File: src/rtl/key_event_conditioner.sv
// Push-button conditioner: sync, debounce, edge pulse, priority arbiter.
// Optional auto-repeat on up/down keys under `ifdef KEY_AUTO_REPEAT_EN.
module key_event_conditioner #(
  parameter logic [15:0] DEBOUNCE_CYCLES = 16'd50000,
  parameter logic [23:0] REPEAT_DELAY    = 24'd6000000,
  parameter logic [23:0] REPEAT_PERIOD   = 24'd1500000
) (
  input  logic       i_clk,
  input  logic       i_rst,
  input  logic [3:0] i_key_n,
  output logic       o_select,
  output logic       o_back,
  output logic       o_up,
  output logic       o_down,
  output logic [3:0] o_held,
  output logic       o_drop
);

  localparam logic [1:0] REL       = 2'd0;
  localparam logic [1:0] PRESS_CHK = 2'd1;
  localparam logic [1:0] HELD      = 2'd2;
  localparam logic [1:0] REL_CHK   = 2'd3;

  logic [3:0] sync1;
  logic [3:0] sync2;
  logic [3:0] s_key;
  logic [3:0] press_evt;
  logic [3:0] rpt_evt;
  logic [3:0] evt;
  logic [3:0] win;
  logic       drop;

  always_ff @(posedge i_clk or posedge i_rst) begin
    if (i_rst) begin
      sync1 <= 4'hF;
      sync2 <= 4'hF;
    end else begin
      sync1 <= i_key_n;
      sync2 <= sync1;
    end
  end

  assign s_key = ~sync2;

  for (genvar k = 0; k < 4; k++) begin : g_key
    logic [1:0]  st;
    logic [15:0] cnt;

    assign press_evt[k] = (st == PRESS_CHK) && s_key[k] &&
                          (cnt == DEBOUNCE_CYCLES);
    // HELD and REL_CHK both have st[1] set
    assign o_held[k] = st[1];

    always_ff @(posedge i_clk or posedge i_rst) begin
      if (i_rst) begin
        st  <= REL;
        cnt <= 16'd0;
      end else begin
        unique case (st)
          REL: begin
            if (s_key[k]) begin
              st  <= PRESS_CHK;
              cnt <= 16'd1;
            end else begin
              cnt <= 16'd0;
            end
          end
          PRESS_CHK: begin
            if (!s_key[k]) begin
              st  <= REL;
              cnt <= 16'd0;
            end else if (cnt == DEBOUNCE_CYCLES) begin
              st  <= HELD;
              cnt <= 16'd0;
            end else if (cnt != 16'hFFFF) begin
              cnt <= cnt + 16'd1;
            end
          end
          HELD: begin
            if (!s_key[k]) begin
              st  <= REL_CHK;
              cnt <= 16'd1;
            end
          end
          REL_CHK: begin
            if (s_key[k]) begin
              st  <= HELD;
              cnt <= 16'd0;
            end else if (cnt == DEBOUNCE_CYCLES) begin
              st  <= REL;
              cnt <= 16'd0;
            end else if (cnt != 16'hFFFF) begin
              cnt <= cnt + 16'd1;
            end
          end
        endcase
      end
    end

`ifdef KEY_AUTO_REPEAT_EN
    if (k < 2) begin : g_rpt
      logic [23:0] rcnt;
      logic        first;
      logic [23:0] limit;

      assign limit      = first ? REPEAT_DELAY : REPEAT_PERIOD;
      assign rpt_evt[k] = st[1] && (rcnt == limit);

      // Timer keeps running through a REL_CHK bounce back to HELD
      always_ff @(posedge i_clk or posedge i_rst) begin
        if (i_rst) begin
          rcnt  <= 24'd0;
          first <= 1'b1;
        end else if (st[1]) begin
          if (rcnt == limit) begin
            rcnt  <= 24'd1;
            first <= 1'b0;
          end else if (rcnt != 24'hFFFFFF) begin
            rcnt <= rcnt + 24'd1;
          end
        end else begin
          rcnt  <= press_evt[k] ? 24'd1 : 24'd0;
          first <= 1'b1;
        end
      end
    end else begin : g_norpt
      assign rpt_evt[k] = 1'b0;
    end
`else
    assign rpt_evt[k] = 1'b0;
`endif
  end

`ifndef KEY_AUTO_REPEAT_EN
  logic unused_rpt_cfg;
  assign unused_rpt_cfg = ^{REPEAT_DELAY, REPEAT_PERIOD};
`endif

  assign evt  = press_evt | rpt_evt;
  assign drop = |(evt & (evt - 4'd1));

  // back > select > up > down
  always_comb begin
    win = 4'b0000;
    priority case (1'b1)
      evt[2]:  win[2] = 1'b1;
      evt[3]:  win[3] = 1'b1;
      evt[1]:  win[1] = 1'b1;
      evt[0]:  win[0] = 1'b1;
      default: win = 4'b0000;
    endcase
  end

  always_ff @(posedge i_clk or posedge i_rst) begin
    if (i_rst) begin
      o_select <= 1'b0;
      o_back   <= 1'b0;
      o_up     <= 1'b0;
      o_down   <= 1'b0;
      o_drop   <= 1'b0;
    end else begin
      o_select <= win[3];
      o_back   <= win[2];
      o_up     <= win[1];
      o_down   <= win[0];
      o_drop   <= drop;
    end
  end

endmodule

File: config.mk
export PLATFORM = asap7
export DESIGN_NAME = key_event_conditioner
export DESIGN_NICKNAME = d
export VERILOG_FILES = /design/src/rtl/key_event_conditioner.sv
export SDC_FILE = /design/constraint.sdc
export NUM_CORES = 1
export LEC_CHECK = 0
export BUFFER_PORTS_ARGS = -buffer_cell BUFx3_ASAP7_75t_R
export CELL_PAD_IN_SITES_DETAIL_PLACEMENT = 1
export CELL_PAD_IN_SITES_GLOBAL_PLACEMENT = 1
export CORE_ASPECT_RATIO = 0.9
export CORE_UTILIZATION = 57
export CORNER = TC
export CTS_BUF_LIST = BUFx8_ASAP7_75t_R
export DETAILED_ROUTE_END_ITERATION = 12
export HOLD_SLACK_MARGIN = 12.0
export MAX_ROUTING_LAYER = M5
export PLACE_DENSITY_LB_ADDON = 0.1
export SETUP_SLACK_MARGIN = 30.0
export SYNTH_ARGS = -nofsm -noshare
export SYNTH_HDL_FRONTEND = slang
export SYNTH_SLANG_ARGS = --single-unit
File: constraint.sdc
# times in ps, capacitances in fF
create_clock -name i_clk -period 990 [get_ports i_clk]
set_input_delay 148.5 -clock i_clk [delete_from_list [all_inputs] [get_ports i_clk]]
set_output_delay 148.5 -clock i_clk [all_outputs]
set_load 5 [all_outputs]
==> metrics.txt, run 1 <==
fill cell count=842; Yosys top cell by area=DFFASRHQNx1; slowest CP cell=DFFASRHQNx1; H-tree levels=3; HPWL Detailed=894 um; number of distinct library cells after synthesis=31; drt pass-1 iters=4; async set-reset flop share out of synthesis=1.00; post-CTS setup buffer count=0; status=complete, no violations; Layout Skew=3.44 ps; IO Port Bufs=14; initial core utilization=0.590; maxcap violations=0; Hold Crit Class=register to register; CTS tree=done; register area share after synthesis=0.480; # resized after CTS=0; Arrival @ worst endpoint=211 ps; Setup crit end kind=output pin; Final Max Slew Viols=0; setup_tns=0 ps; Chip Height=approximately 12 um; Period minus WS final=359 ps; crit-path max FO=7; CTS Buffer Depth=2; cts hold-fix bufs=0; final WL=1.24 mm; core area=approximately 110 um2; via count=between 4k and 5k; Leak=50.6 nW; wire per inst=roughly 2.0 um; I/O pin count=15; sum of buffers and inverters on the critical path=2; # setup viols final=0; DR WL M3=658 um; Area growth syn-to-layout=12.2%; Ant. Diodes=0; row count=37; fin crit share=0.363; Die X=13.4 um; measured slew at the worst slew-check pin=194 ps; ys flop type=DFFASRHQNx1; multi-input logic area=about 32 um2; crit path cell chain=INVx1 -> BUFx3; DRC violations left=0; TritonCTS buffer count=9; Peak supply drop=0.778 mV; Ys Warns=1; Post-Synthesis Cells=449; Crit path max-delay family=flip-flops; Required @ worst endpoint=between 800 and 900 ps; first-pass GRT wire length=2.08 mm; Final Hold Fails=0; worst-skew pair later-pin latency=about 55 ps; post-route ant nets=0; Hold Slack=46.1 ps; Peak Freq=2790 MHz; Cell Area, Synth=67.1 um2; RSZ-0062 raised after global routing=false; Worst setup SP type=register; M2 wire length=about 480 um; Cell Pwr Density=2330 mW/mm2; top cell type's share of synthesized area=0.480; vias in the first global route=roughly 4.4k; Die ar.=165 um2; largest net degree at the start of global routing=44; top-count cell post-synth=DFFASRHQNx1; fraction of layout cells with a size suffix above 1=0.217; Synth area leaders=DFFASRHQNx1 (48%), OR4x1 (4.9%), NAND2x1 (3.9%); Root Buffer=BUFx8; global route overflow=0; max incr delay on CP=78 ps; syn avg cell area=0.150 um2; vias per cell=around 7.2; Final GP Congestion=around 0.53; Nets=550; GRT Total Usage=0.127; CTS clk-pin slew, worst paths=18 ps; Setup CP Type=register to output pin; drt initial violations=between 70 and 80; Sink Count=85; Slew Limit Headroom=0.393; Sequential cell area=32.2 um2; #FFs+latches synth=85; Synth top cells by count=DFFASRHQNx1 (85), INVx1 (48), OR4x1 (32); M4 routed WL=87 um
## worst register-to-register path, stage delays in order (launching register included)
cell	delay, ps
DFFASRHQNx1	78
OR4x1	57
OR4x1	49
OA211x2	43
OR2x2	42
OA211x2	48
## final timing paths
path                            startpoint          endpoint  slack (ps)  cells after the start
max                         g_key[2].st[1]         o_held[2]         631                      2
min in group asynchronous            i_rst   g_key[1].cnt[7]         131                      2
max reg2reg                g_key[0].cnt[8]  g_key[0].cnt[13]         668                      5
min reg2reg                       sync1[2]          sync2[2]          46                      1
max in group asynchronous            i_rst          sync1[2]         688                      3
min                               sync1[2]          sync2[2]          46                      1
## area by class of cell
class,instances,area share
clock buffers,10,0.0232
clock inverters,6,0.00619
inverters,48,0.0281
multi-input cells,300,0.419
flip-flops and latches,85,0.428
well taps,74,0.0286
tie cells,85,0.0494
repair buffers,15,0.0174
## report_power, final
group          leakage (nW)  internal (mW)  switching [mW]  total [mW]
Clock                  2.90         0.0369          0.0378      0.0746
Combinational          35.1         0.0116          0.0178      0.0294
Sequential             12.6         0.0654         0.00620      0.0717
## per-stage QoR
step / cells / instance area, um2 / utilization / setup slack, ps / total power [mW]
floorplan: 533 / 70.8 / - / 505 / 0.0998
global placement: 607 / 73.1 / 0.642 / 633 / 0.101
detailed placement: 607 / 73.1 / 0.642 / 628 / 0.102
CTS: 623 / 75.3 / 0.662 / 631 / 0.176
global route: 623 / 75.3 / 0.662 / 625 / 0.182
finish: 623 / 75.3 / 0.662 / 631 / 0.176
## logic make-up after synthesis
family | count (synthesis) | share of synthesized area
AO/OA/AOI/OAI | 78 | 0.139
XOR/XNOR | 20 | 0.0478
buffers and inverters | 63 | 0.0489
flip-flops | 85 | 0.480
other | 1 | 0.000651
AND/OR/NAND/NOR | 202 | 0.284
## registers in the layout (all words and copies together), names as in the netlist
signal     cells
g_key.cnt     64
o_down         1
o_drop         1
sync2          4
sync1          4
o_select       1
g_key.st       8
o_up           1
o_back         1
## layout by cell type (no fill, tap or decap), types with 3 or more instances in the layout
| cell type | instances |
|---|---|
| INVx1 | 48 |
| OR5x1 | 11 |
| TIEHIx1 | 85 |
| OR3x1 | 30 |
| AO31x2 | 3 |
| DFFASRHQNx1 | 85 |
| OA21x2 | 9 |
| OR4x1 | 32 |
| BUFx3 | 15 |
| NOR2x1 | 19 |
| AND3x1 | 29 |
| NAND2x1 | 30 |
| OR2x2 | 10 |
| XNOR2x2 | 9 |
| AND2x2 | 24 |
| AO21x1 | 14 |
| AND5x1 | 4 |
| OAI21x1 | 20 |
| AOI21x1 | 5 |
| AO22x1 | 3 |
| XOR2x2 | 11 |
| NOR3x1 | 5 |
| OA211x2 | 19 |
| BUFx8 | 10 |
| AND4x1 | 7 |
## metal layers
layer,part of all wire,track usage,vias up
M1,-,-,1692
M2,0.38,0.221,2583
M3,0.53,0.209,206
M4,0.070,0.0199,18
M5,0.015,0.0237,0
M6,0,-,0
M7,0,-,-
Power figures use the tool's default switching activity.
==> inputs of run 2 (changes only) <==
Settings changed: CORE_UTILIZATION 57 to 48.
Clock period 990 ps to 321 ps, I/O delays scaled along.
==> run 2 against run 1 <==
Net effect: critical path depth rose by 3; power rose to 3.1 times the previous value; design area up 10%; setup slack worse by 600 ps; die area grew 16%; register-to-register slack got worse by 640 ps; flip-flop and latch count did not move.
==> metrics.txt, run 2 (synthesis gave the netlist of run 1 again) <==
final WL=1.30 mm; initial core utilization=0.488; Final Hold Fails=0; row count=41; CTS clk-pin slew, worst paths=18 ps; Cell Pwr Density=around 6600 mW/mm2; Worst setup SP type=register; TritonCTS buffer count=9; Ant. Diodes=0; Layout Skew=3.87 ps; commonest non-fill, non-tap cell in the layout=BUFx3; first-pass GRT wire length=~2.2 mm; drt initial violations=80; Setup CP Type=register to register; post-route ant nets=0; core area=137 um2; Hold Crit Class=input pin to async pin; GRT Total Usage=0.112; Leak=66.2 nW; placed inst area=76.7 um2; Peak supply drop=2.94 mV; wire per inst=about 1.8 um; CTS tree=done; Arrival @ worst endpoint=327 ps; Slew Limit Headroom=0.474; vias in the first global route=4578; largest net degree at the start of global routing=48; status=complete, no violations; measured slew at the worst slew-check pin=168 ps; H-tree levels=3; Sink Count=85; via count=~4.9k; Final Max Slew Viols=0; setup_tns=0 ps; RR Startpoint=g_key[2].cnt[15]; Setup crit end kind=register; Crit path max-delay family=simple AND/OR/NAND/NOR gates; maxcap violations=0; fraction of layout cells with a size suffix above 1=0.325; CTS Buffer Depth=2; Root Buffer=BUFx8; top flop regs=g_key.cnt (64), g_key.st (8); Worst path most repeated cell=OR4x1; worst-skew pair later-pin latency=about 56 ps; max incr delay on CP=75 ps; Nets=approximately 630; Die ar.=191 um2; most frequent cells in the layout=BUFx3 (86), DFFASRHQNx1 (85), TIEHIx1 (85); Peak Freq=3450 MHz; Period minus WS final=290 ps; # setup viols final=0; global route overflow=0; crit path cell chain=OR4x1 -> OR4x1 -> OR5x1 -> OA211x2 -> NOR2x1; I/O pin count=15; IO Port Bufs=14; RSZ-0062 raised after global routing=true; Final GP Congestion=0.561; CP startpoint=g_key[2].cnt[15]; Area growth syn-to-layout=23.5%; HPWL Detailed=a little over 900 um; Die X=14.5 um; slowest CP cell=DFFASRHQNx1; max FFs per register=64; Chip Height=13.2 um; Design Area, Final=82.9 um2; drt pass-1 iters=4; crit-path max FO=4; DRC violations left=0; sum of buffers and inverters on the critical path=0; vias per cell=6.85; Most flops, register=g_key.cnt; fin crit share=0.904; fill cell count=roughly 1.0k; Required @ worst endpoint=358 ps
## run 2: cell count changes in the layout (fill, tap and decap cells not counted), sizes merged
| cell | delta |
|---|---|
| BUF | +80 |
| INV | +1 |
## run 2: final timing paths
kind	endpoint	depth (start not counted)	slack, ps
max	o_drop	5	31
min	g_key[2].cnt[6]	2	16
max reg2reg	o_drop	5	31
max in group asynchronous	sync2[3]	2	214
min reg2reg	sync2[3]	1	47
min in group i_clk	sync1[3]	3	26
## run 2: worst reg2reg max path, delay by kind of cell, from the launching register on
family	cells	stage delay, ps
AO/OA/AOI/OAI	1	45
flip-flops	1	75
AND/OR/NAND/NOR	4	153
## run 2: power by group
| part | total, mW | switching [mW] | leakage, nW | internal (mW) |
|---|---|---|---|---|
| logic | 0.109 | 0.0598 | 50.9 | 0.0489 |
| registers | 0.218 | 0.0159 | 12.6 | 0.202 |
| clock network | 0.221 | 0.117 | 2.69 | 0.104 |
## run 2: cell type report
cell class	count	area, um2	share of cell area
clock inverters	7	0.510	0.00615
tie cells	85	3.72	0.0448
multi-input cells	300	32.0	0.386
well taps	82	2.39	0.0288
inverters	48	2.13	0.0257
repair buffers	96	8.40	0.101
flip-flops and latches	85	32.2	0.389
clock buffers	9	1.57	0.0190
## run 2: layer usage
| layer | vias up | track usage | routed length, um |
|---|---|---|---|
| M3 | 181 | 0.172 | 666 |
| M7 | - | - | 0 |
| M4 | 24 | 0.0180 | 68 |
| M5 | 0 | 0.0238 | 24 |
| M1 | 1854 | - | - |
| M2 | 2816 | 0.206 | 542 |
| M6 | 0 | - | 0 |
## run 2: through the flow
| stage | setup WS [ps] | cells | power, mW | hold WS, ps | util |
|---|---|---|---|---|---|
| 2_1_floorplan | 29.5 | 533 | 0.308 | 37.8 | - |
| 3_3_place_gp | 23.2 | 652 | 0.319 | 46.7 | 0.558 |
| 3_5_place_dp | 17.4 | 652 | 0.321 | 47.4 | 0.558 |
| 4_1_cts | 30.5 | 694 | 0.548 | 23.3 | 0.590 |
| 5_1_grt | 23.1 | 712 | 0.566 | 20.0 | 0.603 |
| 6_report | 30.9 | 712 | 0.547 | 16.4 | 0.603 |
## run 2: what timing repair did
item / CTS / global route
resized for setup: 4 / 4
hold buffers: 8 / 0
pin swaps: 1 / 4
hold endpoints to repair: 4 / 0
endpoints found under the setup margin: 14 / 21
setup buffers: 18 / 18
